$ cat config.mk
export PLATFORM = ihp-sg13g2
export DESIGN_NAME = coreaxi4dmacontroller_axi4_lite_master_ctrl
export DESIGN_NICKNAME = d
export VERILOG_FILES = /design/src/rtl/coreaxi4dmacontroller_axi4_lite_pkg.sv /design/src/rtl/coreaxi4dmacontroller_mstr_timeout_cnt.sv /design/src/rtl/coreaxi4dmacontroller_axi4_lite_master_ctrl.sv
export SDC_FILE = /design/constraint.sdc
export NUM_CORES = 1
export LEC_CHECK = 0
export ABC_AREA = 1
export ABC_CLOCK_PERIOD_IN_PS = 1350
export BUFFER_PORTS_ARGS = -buffer_cell sg13g2_buf_2
export CORE_MARGIN = 20
export CORE_UTILIZATION = 51
export CTS_BUF_LIST = sg13g2_buf_4 sg13g2_buf_8
export CTS_CLUSTER_DIAMETER = 50
export DETAILED_ROUTE_END_ITERATION = 16
export GPL_TIMING_DRIVEN = 1
export PLACE_DENSITY = 0.84
export SLEW_MARGIN = 20
export SYNTH_ARGS = -nofsm -noshare
export SYNTH_HDL_FRONTEND = slang
export SYNTH_SLANG_ARGS = --single-unit
export TNS_END_PERCENT = 5
$ cat constraint.sdc
create_clock -name CLOCK -period 1.35 [get_ports CLOCK]
set_clock_uncertainty 0.15 [all_clocks]
set_input_delay 0.135 -clock CLOCK [delete_from_list [all_inputs] [get_ports CLOCK]]
set_output_delay 0.135 -clock CLOCK [all_outputs]
set_load 0.01 [all_outputs]
$ cat src/rtl/coreaxi4dmacontroller_axi4_lite_pkg.sv
// Shared types and constants for the DMA AXI4-Lite initiator: one-hot FSM
// encoding, AXI response codes and the fixed data/strobe widths.
package coreaxi4dmacontroller_axi4_lite_pkg;

    localparam int DATA_WIDTH = 32;
    localparam int STRB_WIDTH = 4;

    localparam logic [1:0] RESP_OKAY   = 2'b00;
    localparam logic [1:0] RESP_SLVERR = 2'b10;
    localparam logic [1:0] RESP_DECERR = 2'b11;

    typedef enum logic [4:0] {
        IDLE    = 5'b00001,
        WR_REQ  = 5'b00010,
        WR_RESP = 5'b00100,
        RD_REQ  = 5'b01000,
        RD_RESP = 5'b10000
    } state_t;

endpackage

$ cat src/rtl/coreaxi4dmacontroller_mstr_timeout_cnt.sv
// Watchdog for the AXI4-Lite initiator: counts busy cycles since the last
// command accept and raises a sticky flag. Compiled only with COREAXI4DMA_MSTR_TIMEOUT_EN.
`ifdef COREAXI4DMA_MSTR_TIMEOUT_EN
module coreaxi4dmacontroller_mstr_timeout_cnt #(
    parameter int TIMEOUT_CYCLES = 1024
) (
    input  logic CLOCK,
    input  logic RESETN,
    input  logic clear,
    input  logic busy,
    output logic timeout_err
);

    localparam int CW = $clog2(TIMEOUT_CYCLES + 1);

    logic [CW-1:0] count;

    // Counter saturates at the limit so the flag cannot be lost by wrap-around.
    always_ff @(posedge CLOCK) begin
        if (!RESETN) begin
            count       <= '0;
            timeout_err <= 1'b0;
        end else if (clear) begin
            count       <= '0;
            timeout_err <= 1'b0;
        end else if (busy && (count != CW'(TIMEOUT_CYCLES))) begin
            count <= count + CW'(1);
            if (count == CW'(TIMEOUT_CYCLES - 1)) begin
                timeout_err <= 1'b1;
            end
        end
    end

endmodule
`endif

$ cat src/rtl/coreaxi4dmacontroller_axi4_lite_master_ctrl.sv
// Single-outstanding AXI4-Lite initiator for the DMA's internal command port.
// Optional watchdog enabled by defining COREAXI4DMA_MSTR_TIMEOUT_EN.
module coreaxi4dmacontroller_axi4_lite_master_ctrl
    import coreaxi4dmacontroller_axi4_lite_pkg::*;
#(
    parameter int ADDR_WIDTH     = 11,
    parameter int TIMEOUT_CYCLES = 1024
) (
    input  logic                  CLOCK,
    input  logic                  RESETN,
    input  logic                  cmd_valid,
    output logic                  cmd_ready,
    input  logic                  cmd_write,
    input  logic [ADDR_WIDTH-1:0] cmd_addr,
    input  logic [DATA_WIDTH-1:0] cmd_wdata,
    input  logic [STRB_WIDTH-1:0] cmd_wstrb,
    output logic                  rsp_valid,
    output logic                  rsp_write,
    output logic [1:0]            rsp_resp,
    output logic [DATA_WIDTH-1:0] rsp_rdata,
    output logic                  AWVALID,
    input  logic                  AWREADY,
    output logic [ADDR_WIDTH-1:0] AWADDR,
    output logic                  WVALID,
    input  logic                  WREADY,
    output logic [DATA_WIDTH-1:0] WDATA,
    output logic [STRB_WIDTH-1:0] WSTRB,
    input  logic                  BVALID,
    output logic                  BREADY,
    input  logic [1:0]            BRESP,
    output logic                  ARVALID,
    input  logic                  ARREADY,
    output logic [ADDR_WIDTH-1:0] ARADDR,
    input  logic                  RVALID,
    output logic                  RREADY,
    input  logic [DATA_WIDTH-1:0] RDATA,
    input  logic [1:0]            RRESP,
    output logic                  timeout_err
);

    state_t state, state_nxt;

    logic                  accept;
    logic [ADDR_WIDTH-1:0] addr_aligned;
    logic                  addr_lsb_unused;

    logic                  cmd_ready_nxt, awvalid_nxt, wvalid_nxt, bready_nxt;
    logic                  arvalid_nxt, rready_nxt;
    logic                  rsp_valid_nxt, rsp_write_nxt;
    logic [1:0]            rsp_resp_nxt;
    logic [DATA_WIDTH-1:0] rsp_rdata_nxt, wdata_nxt;
    logic [STRB_WIDTH-1:0] wstrb_nxt;
    logic [ADDR_WIDTH-1:0] awaddr_nxt, araddr_nxt;

    assign accept          = cmd_valid & cmd_ready;
    assign addr_aligned    = {cmd_addr[ADDR_WIDTH-1:2], 2'b00};
    assign addr_lsb_unused = ^cmd_addr[1:0];

    always_ff @(posedge CLOCK) begin
        if (!RESETN) begin
            state <= IDLE;
        end else begin
            state <= state_nxt;
        end
    end

    // A channel counts as done once its VALID has dropped or is handshaking now.
    always_comb begin
        state_nxt = state;
        case (state)
            IDLE:    if (accept) state_nxt = cmd_write ? WR_REQ : RD_REQ;
            WR_REQ:  if ((!AWVALID || AWREADY) && (!WVALID || WREADY)) state_nxt = WR_RESP;
            WR_RESP: if (BVALID && BREADY) state_nxt = IDLE;
            RD_REQ:  if (ARVALID && ARREADY) state_nxt = RD_RESP;
            RD_RESP: if (RVALID && RREADY) state_nxt = IDLE;
            default: state_nxt = IDLE;
        endcase
    end

    always_comb begin
        cmd_ready_nxt = (state_nxt == IDLE);
        bready_nxt    = (state_nxt == WR_RESP);
        rready_nxt    = (state_nxt == RD_RESP);
        awvalid_nxt   = AWVALID;
        wvalid_nxt    = WVALID;
        arvalid_nxt   = ARVALID;
        awaddr_nxt    = AWADDR;
        araddr_nxt    = ARADDR;
        wdata_nxt     = WDATA;
        wstrb_nxt     = WSTRB;
        rsp_valid_nxt = 1'b0;
        rsp_write_nxt = rsp_write;
        rsp_resp_nxt  = rsp_resp;
        rsp_rdata_nxt = rsp_rdata;
        case (state)
            IDLE: begin
                if (accept && cmd_write) begin
                    awvalid_nxt = 1'b1;
                    wvalid_nxt  = 1'b1;
                    awaddr_nxt  = addr_aligned;
                    wdata_nxt   = cmd_wdata;
                    wstrb_nxt   = cmd_wstrb;
                end else if (accept) begin
                    arvalid_nxt = 1'b1;
                    araddr_nxt  = addr_aligned;
                end
            end
            WR_REQ: begin
                if (AWREADY) awvalid_nxt = 1'b0;
                if (WREADY)  wvalid_nxt  = 1'b0;
            end
            WR_RESP: begin
                if (BVALID && BREADY) begin
                    rsp_valid_nxt = 1'b1;
                    rsp_write_nxt = 1'b1;
                    rsp_resp_nxt  = BRESP;
                    rsp_rdata_nxt = '0;
                end
            end
            RD_REQ: begin
                if (ARREADY) arvalid_nxt = 1'b0;
            end
            RD_RESP: begin
                if (RVALID && RREADY) begin
                    rsp_valid_nxt = 1'b1;
                    rsp_write_nxt = 1'b0;
                    rsp_resp_nxt  = RRESP;
                    rsp_rdata_nxt = RDATA;
                end
            end
            default: ;
        endcase
    end

    // Every external output is a flop so the fabric sees glitch-free signals.
    always_ff @(posedge CLOCK) begin
        if (!RESETN) begin
            cmd_ready <= 1'b1;
            AWVALID   <= 1'b0;
            WVALID    <= 1'b0;
            BREADY    <= 1'b0;
            ARVALID   <= 1'b0;
            RREADY    <= 1'b0;
            AWADDR    <= '0;
            ARADDR    <= '0;
            WDATA     <= '0;
            WSTRB     <= '0;
            rsp_valid <= 1'b0;
            rsp_write <= 1'b0;
            rsp_resp  <= RESP_OKAY;
            rsp_rdata <= '0;
        end else begin
            cmd_ready <= cmd_ready_nxt;
            AWVALID   <= awvalid_nxt;
            WVALID    <= wvalid_nxt;
            BREADY    <= bready_nxt;
            ARVALID   <= arvalid_nxt;
            RREADY    <= rready_nxt;
            AWADDR    <= awaddr_nxt;
            ARADDR    <= araddr_nxt;
            WDATA     <= wdata_nxt;
            WSTRB     <= wstrb_nxt;
            rsp_valid <= rsp_valid_nxt;
            rsp_write <= rsp_write_nxt;
            rsp_resp  <= rsp_resp_nxt;
            rsp_rdata <= rsp_rdata_nxt;
        end
    end

`ifdef COREAXI4DMA_MSTR_TIMEOUT_EN
    coreaxi4dmacontroller_mstr_timeout_cnt #(
        .TIMEOUT_CYCLES(TIMEOUT_CYCLES)
    ) u_timeout_cnt (
        .CLOCK      (CLOCK),
        .RESETN     (RESETN),
        .clear      (accept),
        .busy       (state != IDLE),
        .timeout_err(timeout_err)
    );
`else
    logic timeout_cfg_unused;
    assign timeout_cfg_unused = (TIMEOUT_CYCLES != 0);
    assign timeout_err        = 1'b0;
`endif

endmodule

==> flow_summary.json, run 1 <==
{
  "routed_via_density": 5.07,
  "ys_seq_area_share_pct": 59.0,
  "die_x_um": 166,
  "initialDrtViolationCount": 312,
  "place_congestion": 0.596,
  "clkLatencyLatePin_ns": 0.33,
  "place.port_buffers": 185,
  "worst_ir_drop_vdd_mv": 9.30,
  "routed-via-count": 4754,
  "io-pin-count": 193,
  "critPathCapture": "AWADDR[4]",
  "antenna_cells": 0,
  "hold_path.startpoint": "ARADDR[7]",
  "cts_buffers": 17,
  "drt-total-wl_um": 24000,
  "finalHoldWorstSlack_ns": 0.138,
  "final_layout_size_suffix_gt1_share_pct": 29.2,
  "grt-ovfl-total": 0,
  "clk_pin_slew_worst_paths_ns": 0.04,
  "worstHoldPathType": "flop to flop",
  "pin_count_of_the_biggest_net_entering_global_routing": 17,
  "numClockSinks": 98,
  "post_synth.cell_area_avg_um2": 16.3,
  "worstRegToRegCells": 10,
  "synth_area_leader_cell": "sg13g2_dfrbpq_1",
  "placed_cells_incl_taps": 806,
  "max_stage_delay_ns": 0.36,
  "synth_area_mm2": 0.00813,
  "critPathTopFamily": "buffers and inverters",
  "wp_depth": 10,
  "post-dp-hpwl_um": 15300,
  "final_min_period_over_clock_period_pct": 96.4,
  "htree_num_levels": 4,
  "routedWlPerCell_um": 25.6,
  "yosys_register_bits": 98,
  "nNetsFinal": 1017,
  "synth_top_area_share_pct": 59.0,
  "yosys_warnings": 1,
  "setup.worst_path.end_class": "flop",
  "relSlewSlack_pct": 87.3,
  "worst_r2r_startpoint": "BREADY",
  "cts_tree": "built",
  "fin_tns_setup_ns": 0,
  "power.density_mw_per_mm2": 560,
  "crit_slowest_cell": "sg13g2_dlygate4sd3_1",
  "dp_worst_setup_slack_ns": -0.00437,
  "antenna_found_initial": 0,
  "initial_utilization_pct": 53.4,
  "worstSetupStartpointType": "primary input",
  "leakage_power_nw": 271,
  "drt_drc_violations_left": 0,
  "worstPathRequired_ns": 1.41,
  "crit_path_cell_trace": "dlygate4sd3_1 > buf_2 > nand2_1 > nor2b_2 > nand2_2 > buf_1 > buf_2 > buf_2 > o21ai_1 > a21oi_1",
  "violations": "max-fanout violations",
  "timing.max_cap.violations": 0,
  "finalCriticalPeriod_ns": 1.30,
  "fanout_violations": 1,
  "ant_nets": 0,
  "maximum_clock_frequency_ghz": 0.769,
  "timing_hold_violations_final": 0,
  "synthesis.instances": 498,
  "timing.final.ws_setup_ns": 0.0489,
  "status": "finished, violations left",
  "synth_top_cells_by_area": "sg13g2_dfrbpq_1, sg13g2_nand2_1, sg13g2_a21oi_1",
  "grt_setup_unrepaired": "yes",
  "drtPass1Iterations": 4,
  "cts_buffer_depth": 2,
  "n_tap_cell": 0,
  "areaGrowthSynthToFinish_pct": 57.3,
  "crit_path_max_fanout": 6,
  "post_synth_num_cell_types": 24,
  "timing.final.setup_violations": 0,
  "all_layer_gr_usage_pct": 11.3,
  "ctsRootBufferMaster": "sg13g2_buf_4",
  "layout.core_utilization_pct": 84.1,
  "die_height_um": 166,
  "grt_first_pass_wirelength_um": 35000,
  "core_region_mm2": 0.0152,
  "critPathLaunch": "cmd_valid",
  "cp_data_arrival_time_ns": 1.36,
  "via_count_of_the_first_global_routing_pass": 4720,
  "timing.critical_path.mode_cell": "sg13g2_buf_2",
  "reg2reg_slack_ns": 0.07,
  "final_cells": 937,
  "slew_viol_final": 0,
  "cp_class": "primary input to flop",
  "worstMarginPinSlew_ns": 0.319,
  "total_die_area_mm2": 0.0276,
  "floorplan.rows": 32,
  "path_buf_inv": 5,
  "r2r-end": "rsp_rdata[19]"
}
registers in the layout, summed over array words and instances (netlist names), 2 cells and up:
signal and flops:
rsp_rdata 32, AWADDR 9, ARADDR 9, WDATA 32, rsp_resp 2, WSTRB 4
state 2
layer usage:
| metal | GRT usage, % | wire, um | up-vias |
|---|---|---|---|
| Metal5 | 0 | 0 | - |
| Metal1 | - | - | 2399 |
| Metal2 | 30.9 | 13200 | 2181 |
| Metal4 | 0.210 | 1230 | 0 |
| Metal3 | 15.8 | 9540 | 174 |
repair_timing:
action | CTS | global route
gates resized for setup | 2 | 15
cloned | 0 | 0
hold buffers | 90 | 0
pin swaps | 1 | 7
setup buffers | 0 | 10
endpoints found under the setup margin | 8 | 58
endpoints found under the hold margin | 97 | 0
worst min-delay path by stage:
stage,to,cells past startpoint,slack (ns)
finish,ARADDR[7],2,0.14
detailed placement,AWADDR[2],2,0.13
CTS,AWADDR[2],2,0.14
global placement,WDATA[27],2,0.12
floorplan,rsp_write,2,0.09
global route,ARADDR[6],2,0.15
power breakdown:
group / switching (mW) / internal (mW)
Sequential: 0.0939 / 4.27
Clock: 0.772 / 0.926
Combinational: 0.557 / 0.542
Total: 1.42 / 5.74
Yosys cell counts (all sizes together):
cell and number:
nand2 117, nand3b 2, nor2b 38, inv 66, dfrbpq 98, o21ai 56, nand2b 5, buf 32
a22oi 1, a21oi 64, nor2 10, tielo 1, tiehi 1, nand3 4, nor3 3
worst register-to-register path, stage delays in order, from the launching register on:
cell             delay (ns)
sg13g2_dfrbpq_1        0.21
sg13g2_nor2_2          0.05
sg13g2_nand3_1         0.04
sg13g2_buf_4           0.10
sg13g2_inv_4           0.03
sg13g2_nand2_2         0.03
sg13g2_nand2_1         0.07
sg13g2_nor2_2          0.16
sg13g2_buf_4           0.18
sg13g2_nand2_1         0.07
sg13g2_nand2_1         0.06
layout make-up:
type / count / area (um^2)
Clock inverter: 14 / 76.2
Clock buffer: 17 / 392
Sequential cell: 98 / 4800
Fill cell: 527 / 2420
Multi-Input combinational cell: 300 / 2650
Tie cell: 103 / 748
Inverter: 66 / 365
Timing Repair Buffer: 339 / 3750
per-stage QoR:
stage          total power, mW  area (um^2)
6_report                  7.16        12800
5_1_grt                   7.39        12800
4_1_cts                   7.10        12700
3_5_place_dp              5.27        10700
3_3_place_gp              5.23        10700
2_1_floorplan             4.82         8860
cell usage in the layout, fill, tap and decap left out:
| master | Yosys | layout |
|---|---|---|
| sg13g2_tielo | 1 | 5 |
| sg13g2_buf_4 | 1 | 9 |
| sg13g2_buf_2 | 8 | 202 |
| sg13g2_inv_4 | 1 | 1 |
| sg13g2_o21ai_1 | 56 | 56 |
| sg13g2_nor3_2 | 1 | 1 |
| sg13g2_buf_8 | 3 | 19 |
| sg13g2_a21oi_2 | 1 | 1 |
| sg13g2_a21oi_1 | 63 | 63 |
| sg13g2_nor2_2 | 3 | 3 |
| sg13g2_dlygate4sd3_1 | 0 | 90 |
| sg13g2_nand2b_1 | 5 | 5 |
| sg13g2_nand3b_1 | 2 | 2 |
| sg13g2_a22oi_1 | 1 | 1 |
| sg13g2_nor2b_2 | 1 | 2 |
| sg13g2_dfrbpq_2 | 0 | 2 |
| sg13g2_buf_1 | 20 | 36 |
| sg13g2_nand3_1 | 4 | 4 |
| sg13g2_nand2_2 | 33 | 34 |
| sg13g2_nor2b_1 | 37 | 36 |
| sg13g2_nor3_1 | 2 | 2 |
| sg13g2_dfrbpq_1 | 98 | 96 |
| sg13g2_inv_1 | 65 | 79 |
| sg13g2_nand2_1 | 84 | 83 |
| sg13g2_nor2_1 | 7 | 7 |
| sg13g2_tiehi | 1 | 98 |
cell families after synthesis:
logic type | synth area share, %
and+or+nand+nor | 19.0
DFF | 59.0
AOI/OAI and AO/OA | 13.6
other | 0.179
buffers and inverters | 8.21
(Power assumes the default switching activity.)
==> run 2, diff against run 1 <==
--- a/config.mk
+++ b/config.mk
@@ -6,15 +6,15 @@
 export NUM_CORES = 1
 export LEC_CHECK = 0
 export ABC_AREA = 1
-export ABC_CLOCK_PERIOD_IN_PS = 1350
+export ABC_CLOCK_PERIOD_IN_PS = 1500
 export BUFFER_PORTS_ARGS = -buffer_cell sg13g2_buf_2
 export CORE_MARGIN = 20
-export CORE_UTILIZATION = 51
+export CORE_UTILIZATION = 55
 export CTS_BUF_LIST = sg13g2_buf_4 sg13g2_buf_8
 export CTS_CLUSTER_DIAMETER = 50
 export DETAILED_ROUTE_END_ITERATION = 16
 export GPL_TIMING_DRIVEN = 1
-export PLACE_DENSITY = 0.84
+export PLACE_DENSITY = 0.9
 export SLEW_MARGIN = 20
 export SYNTH_ARGS = -nofsm -noshare
 export SYNTH_HDL_FRONTEND = slang
==> constraint.sdc (replaced) <==
create_clock -name CLOCK -period 1.5 [get_ports CLOCK]
set_clock_uncertainty 0.15 [all_clocks]
set_input_delay 0.15 -clock CLOCK [delete_from_list [all_inputs] [get_ports CLOCK]]
set_output_delay 0.15 -clock CLOCK [all_outputs]
set_load 0.01 [all_outputs]
==> run 2 against run 1 <==
  * The run ends with max-fanout violations, negative setup slack unresolved
  * Register-to-register slack worse by 0.05 ns
  * Clock power is 8% lower
  * Die area decreased by 5.6%
  * Critical path depth is 1 lower
  * Combinational power down 5%
  * Worst hold slack worse by 0.089 ns
  * Clock-buffer cell count did not move
  * Global-route usage up 2.8 points
  * Final area decreased by 1.1%
  * Flip-flop and latch count did not move
  * Critical path type unchanged
==> flow_summary.json, run 2 (synthesis gave the netlist of run 1 again) <==
{
  "status": "finished, violations left",
  "violations": "max-fanout violations, negative setup slack",
  "placed_cells_incl_taps": 800,
  "die_height_um": 162,
  "worstMarginPinSlew_ns": 0.363,
  "timing.max_cap.violations": 0,
  "worst_r2r_startpoint": "state[3]",
  "pin_count_of_the_biggest_net_entering_global_routing": 17,
  "finished_cell_area_mm2": 0.0127,
  "initial_utilization_pct": 57.4,
  "timing.critical_path.mode_cell": "sg13g2_buf_2",
  "nNetsFinal": 1010,
  "worstSetupStartpointType": "primary input",
  "clk_pin_slew_worst_paths_ns": 0.04,
  "grt-ovfl-total": 0,
  "io-pin-count": 193,
  "hold_path.startpoint": "cmd_write",
  "initialDrtViolationCount": 479,
  "final_layout_size_suffix_gt1_share_pct": 27.6,
  "worstRegToRegCells": 8,
  "ctsRootBufferMaster": "sg13g2_buf_4",
  "hold_path_end": "ARVALID",
  "timing_hold_violations_final": 0,
  "worstHoldPathType": "primary input to flop",
  "drt-total-wl_um": 28600,
  "worst_ir_drop_vdd_mv": 14.8,
  "max_stage_delay_ns": 0.38,
  "cts_tree": "built",
  "n_tap_cell": 0,
  "grt_first_pass_wirelength_um": 40000,
  "cts_buffer_depth": 2,
  "timing.final.setup_violations": 2,
  "slew_viol_final": 0,
  "final_min_period_over_clock_period_pct": 100,
  "finalHoldWorstSlack_ns": 0.0493,
  "fin_tns_setup_ns": -0.00533,
  "ant_nets": 0,
  "detailed_place.area_mm2": 0.0106,
  "final_cells": 930,
  "total_die_area_mm2": 0.0261,
  "crit_path_cell_trace": "dlygate4sd3_1 > buf_2 > nand2_1 > nor2b_1 > nand2_2 > buf_2 > buf_1 > o21ai_1 > a21oi_1",
  "layout_top_registers": "WDATA: 32 flops, rsp_rdata: 32 flops",
  "all_layer_gr_usage_pct": 14.0,
  "worstPathRequired_ns": 1.57,
  "htree_num_levels": 4,
  "relSlewSlack_pct": 85.5,
  "routed-via-count": 5456,
  "floorplan.rows": 31,
  "r2r-end": "WDATA[9]",
  "layout_commonest_cell": "sg13g2_buf_2",
  "filler_cell_count": 380,
  "clkLatencyLatePin_ns": 0.34,
  "place.port_buffers": 185,
  "maximum_clock_frequency_ghz": 0.665,
  "cts_buffers": 17,
  "via_count_of_the_first_global_routing_pass": 5109,
  "crit_slowest_cell": "sg13g2_dlygate4sd3_1",
  "layout.core_utilization_pct": 89.2,
  "place_congestion": 0.590,
  "timing.final.ws_setup_ns": -0.00414,
  "crit_path_max_fanout": 7,
  "reg2reg_slack_ns": 0.02,
  "grt_setup_unrepaired": "yes",
  "routed_via_density": 5.87,
  "critPathTopFamily": "buffers and inverters",
  "fanout_violations": 1,
  "finalCriticalPeriod_ns": 1.50,
  "cp_data_arrival_time_ns": 1.57,
  "core_region_mm2": 0.0142,
  "worstHoldPathCells": 5,
  "setup.worst_path.end_class": "flop",
  "path_buf_inv": 4,
  "routedWlPerCell_um": 30.8,
  "antenna_found_initial": 0,
  "areaGrowthSynthToFinish_pct": 55.6,
  "power.density_mw_per_mm2": 519,
  "cp_class": "primary input to flop",
  "final_cell_mix": "sg13g2_buf_2, sg13g2_tiehi, sg13g2_dfrbpq_1",
  "post-dp-hpwl_um": 15800,
  "die_x_um": 162,
  "drt_drc_violations_left": 0,
  "antenna_cells": 0,
  "leakage_power_nw": 226,
  "drtPass1Iterations": 4,
  "numClockSinks": 98
}
run 2: cell count changes in the layout (fill, tap and decap cells not counted):
cell                  previous run  this run
sg13g2_buf_1                    36        45
sg13g2_buf_2                   202       194
sg13g2_buf_4                     9         2
sg13g2_buf_8                    19        17
sg13g2_dlygate4sd3_1            90        91
sg13g2_nor2_1                    7         6
sg13g2_nor2_2                    3         4
sg13g2_nor2b_1                  36        37
sg13g2_nor2b_2                   2         1
run 2: area by class of cell:
class | instances | area (um^2) | area share, %
clock buffer | 17 | 392 | 3.10
multi-input combinational | 300 | 2650 | 21.0
sequential | 98 | 4800 | 38.0
clock inverter | 14 | 76.2 | 0.602
timing repair buffer | 332 | 3610 | 28.5
inverter | 66 | 365 | 2.88
tie | 103 | 748 | 5.91
run 2: per-layer routing:
metal,wire length (um),share of wire (%),track usage [%]
Metal3,11400,40,18.9
Metal2,14200,50,38.6
Metal4,2980,10,1.07
Metal5,46,0.16,0
run 2: worst max path at each step:
stage / from / end / slack, ns / cells after the start
after detailed placement: state[3] / WDATA[21] / 0.1 / 8
after floorplan: cmd_ready / rsp_rdata[0] / 0.29 / 9
final: cmd_valid / WDATA[9] / -0.004 / 9
after global routing: state[3] / WDATA[9] / -0.04 / 8
after global placement: cmd_ready / WDATA[20] / 0.16 / 8
after CTS: state[3] / WDATA[21] / 0.08 / 8
run 2: what timing repair did:
action	CTS	global route
gates resized for setup	0	11
setup buffers	0	8
endpoints found under the setup margin	0	66
hold buffers	91	0
hold endpoints to repair	96	0
run 2: stage by stage:
stage	setup slack (ns)	total power, mW
final	-0.00414	6.56
after global routing	-0.0381	6.73
after global placement	0.156	4.67
after detailed placement	0.0980	4.72
after floorplan	0.294	4.34
after CTS	0.0794	6.37
run 2: worst min-delay path, cell delays in order:
cell,delay [ns]
sg13g2_buf_2,0.06
sg13g2_o21ai_1,0.11
sg13g2_nand2_1,0.08
sg13g2_nand2_1,0.05
sg13g2_nor2b_1,0.07
run 2: report_power, final:
group / switching, mW / internal (mW)
logic: 0.575 / 0.467
registers: 0.111 / 3.84
clock network: 0.732 / 0.835
total: 1.42 / 5.14
==> run 3, diff against run 2 <==
--- a/config.mk
+++ b/config.mk
@@ -14,7 +14,7 @@
 export CTS_CLUSTER_DIAMETER = 50
 export DETAILED_ROUTE_END_ITERATION = 16
 export GPL_TIMING_DRIVEN = 1
-export PLACE_DENSITY = 0.9
+export PLACE_DENSITY = 0.91
 export SLEW_MARGIN = 20
 export SYNTH_ARGS = -nofsm -noshare
 export SYNTH_HDL_FRONTEND = slang
==> run 3 against run 2 <==
  * The flow still finishes with violations (max-fanout violations, negative setup slack)
  * Combinational power is essentially flat
  * Worst hold slack worse by 0.028 ns
  * Sequential share of layout area up 0.13 points
  * Total power about the same
  * Core utilization down 0.37 points
  * Die area unchanged
  * Wire length decreased by 1.6%
  * Register-to-register slack got worse by 0.06 ns
  * Critical endpoint is now ARADDR[9]
  * Clock-buffer cell count unchanged
==> flow_summary.json, run 3 (synthesis gave the netlist of run 1 again) <==
{
  "clk_pin_slew_worst_paths_ns": 0.04,
  "switching_share_pct": 21.6,
  "routedWlPerCell_um": 30.4,
  "routed-via-count": 5300,
  "post-dp-hpwl_um": 15600,
  "reg2reg_slack_ns": -0.04,
  "layout_top_registers": "WDATA: 32 flops, rsp_rdata: 32 flops",
  "leakage_power_nw": 227,
  "relSlewSlack_pct": 87.3,
  "via_count_of_the_first_global_routing_pass": 5075,
  "finalHoldWorstSlack_ns": 0.0214,
  "multi_input_area_mm2": 0.00265,
  "intPower_mw": 5.15,
  "power.share.clock_pct": 23.7,
  "worstRegToRegCells": 8,
  "power.net_switching_mw": 1.42,
  "worstSetupStartpointType": "flop",
  "place.port_buffers": 185,
  "crit_slowest_cell": "sg13g2_dfrbpq_1",
  "wp_depth": 8,
  "global_route.usage.metal2_pct": 37.3,
  "numClockSinks": 98,
  "r2r-end": "ARADDR[9]",
  "final_min_period_over_clock_period_pct": 103,
  "total_die_area_mm2": 0.0261,
  "worst_r2r_startpoint": "state[3]",
  "io-pin-count": 193,
  "cts_buffers": 17,
  "grt_setup_unrepaired": "yes",
  "die_x_um": 162,
  "critPathLaunch": "state[3]",
  "floorplan.rows": 31,
  "final_cell_mix": "sg13g2_buf_2, sg13g2_dfrbpq_1, sg13g2_tiehi",
  "drt-total-wl_um": 28200,
  "post-layout-total-power_mw": 6.57,
  "die_height_um": 162,
  "crit_path_cell_trace": "nor2_2 > nand2_1 > nor2b_2 > buf_2 > nand2_2 > buf_1 > o21ai_1 > a21oi_1",
  "areaGrowthSynthToFinish_pct": 54.9,
  "crit_path_max_fanout": 8,
  "finished_cell_area_mm2": 0.0126,
  "path_buf_inv": 2,
  "core_region_mm2": 0.0142,
  "power.share.sequential_pct": 60.1,
  "cts_buffer_depth": 2,
  "routed_via_density": 5.73,
  "max_stage_delay_ns": 0.22,
  "worstMarginPinSlew_ns": 0.318,
  "regArea_mm2": 0.00480,
  "worstPathRequired_ns": 1.55,
  "place_congestion": 0.575,
  "timing.final.ws_setup_ns": -0.0431,
  "initial_utilization_pct": 57.4,
  "grt.busiest_layer": "Metal2",
  "timing.final.setup_violations": 2,
  "setup.worst_path.end_class": "flop",
  "timing.max_cap.violations": 0,
  "grt-ovfl-total": 0,
  "power.density_mw_per_mm2": 521,
  "drtPass1Iterations": 4,
  "pin_count_of_the_biggest_net_entering_global_routing": 17,
  "cp_class": "flop to flop",
  "final_layout_size_suffix_gt1_share_pct": 28.1,
  "htree_num_levels": 4,
  "ant_nets": 0,
  "combPwrFrac_pct": 16.2,
  "violations": "max-fanout violations, negative setup slack",
  "timing_hold_violations_final": 0,
  "slew_viol_final": 0,
  "worstHoldPathType": "primary input to flop",
  "finalCriticalPeriod_ns": 1.54,
  "clkLatencyLatePin_ns": 0.34,
  "status": "finished, violations left",
  "all_layer_gr_usage_pct": 13.7,
  "grt.metal3_usage_pct": 18.4,
  "maximum_clock_frequency_ghz": 0.648,
  "cp_data_arrival_time_ns": 1.59,
  "fanout_violations": 1,
  "drt_drc_violations_left": 0,
  "n_tap_cell": 0,
  "initialDrtViolationCount": 407,
  "grt_use_metal4_pct": 1.76,
  "critPathCapture": "ARADDR[9]",
  "antenna_cells": 0,
  "ctsRootBufferMaster": "sg13g2_buf_4",
  "filler_cell_count": 386,
  "cts_tree": "built",
  "worst_ir_drop_vdd_mv": 11.0,
  "grt_first_pass_wirelength_um": 39500,
  "detailed_place.area_mm2": 0.0106,
  "nNetsFinal": 1005,
  "antenna_found_initial": 0,
  "layout_commonest_cell": "sg13g2_buf_2",
  "critPathTopFamily": "simple AND/OR/NAND/NOR gates"
}
run 3: cell count changes in the layout (fill, tap and decap cells not counted), sizes merged:
cell	change
buf	-2
dlygate4sd3	-3
run 3: cell type report:
class	count	share of cell area, %
clock buffer	17	3.11
tie	103	5.93
inverter	66	2.89
timing repair buffer	327	28.3
clock inverter	14	0.605
sequential	98	38.1
multi-input combinational	300	21.1
run 3: timing repair:
action | in CTS | in global routing
hold endpoints to repair | 97 | 0
setup endpoints to repair | 0 | 65
resized for setup | 0 | 9
setup buffers | 0 | 5
hold buffers | 89 | 0
run 3: per-stage QoR:
stage          setup slack [ns]  TNS, ns  utilization [%]  std cells
6_report                -0.0431  -0.0594             88.9        925
5_1_grt                 -0.0861   -0.802             88.9        925
4_1_cts                  0.0580        0             88.5        921
3_5_place_dp              0.105        0             75.0        801
3_3_place_gp              0.197        0             74.9        799
2_1_floorplan             0.294        0                -        599
run 3: power groups by stage:
stage	logic [mW]	registers [mW]	clock network (mW)
after global placement	0.727	3.95	0
after detailed placement	0.765	3.96	0
after CTS	0.923	3.92	1.54
after floorplan	0.343	4.00	0
final	1.06	3.95	1.56
after global routing	1.13	3.95	1.64
run 3: how the worst min path moves through the flow:
stage	startpoint	end	slack [ns]	depth (start not counted)
final	BRESP[1]	rsp_resp[1]	0.02	5
after detailed placement	AWADDR[9]	AWADDR[9]	0.13	2
after floorplan	BVALID	rsp_write	0.11	2
after global routing	RVALID	rsp_rdata[14]	0.02	6
after CTS	cmd_write	ARVALID	0.008	5
after global placement	WDATA[24]	WDATA[24]	0.12	2
run 3: tightest hold or removal path: stages:
cell	delay, ns
sg13g2_buf_2	0.06
sg13g2_nor2b_1	0.08
sg13g2_a21oi_1	0.05
sg13g2_nand2b_1	0.08
sg13g2_nand2_1	0.04
run 3: metal layers:
metal | routed length [um] | vias up
Metal5 | 46 | -
Metal4 | 3010 | 10
Metal3 | 10900 | 400
Metal2 | 14200 | 2517
Metal1 | - | 2373
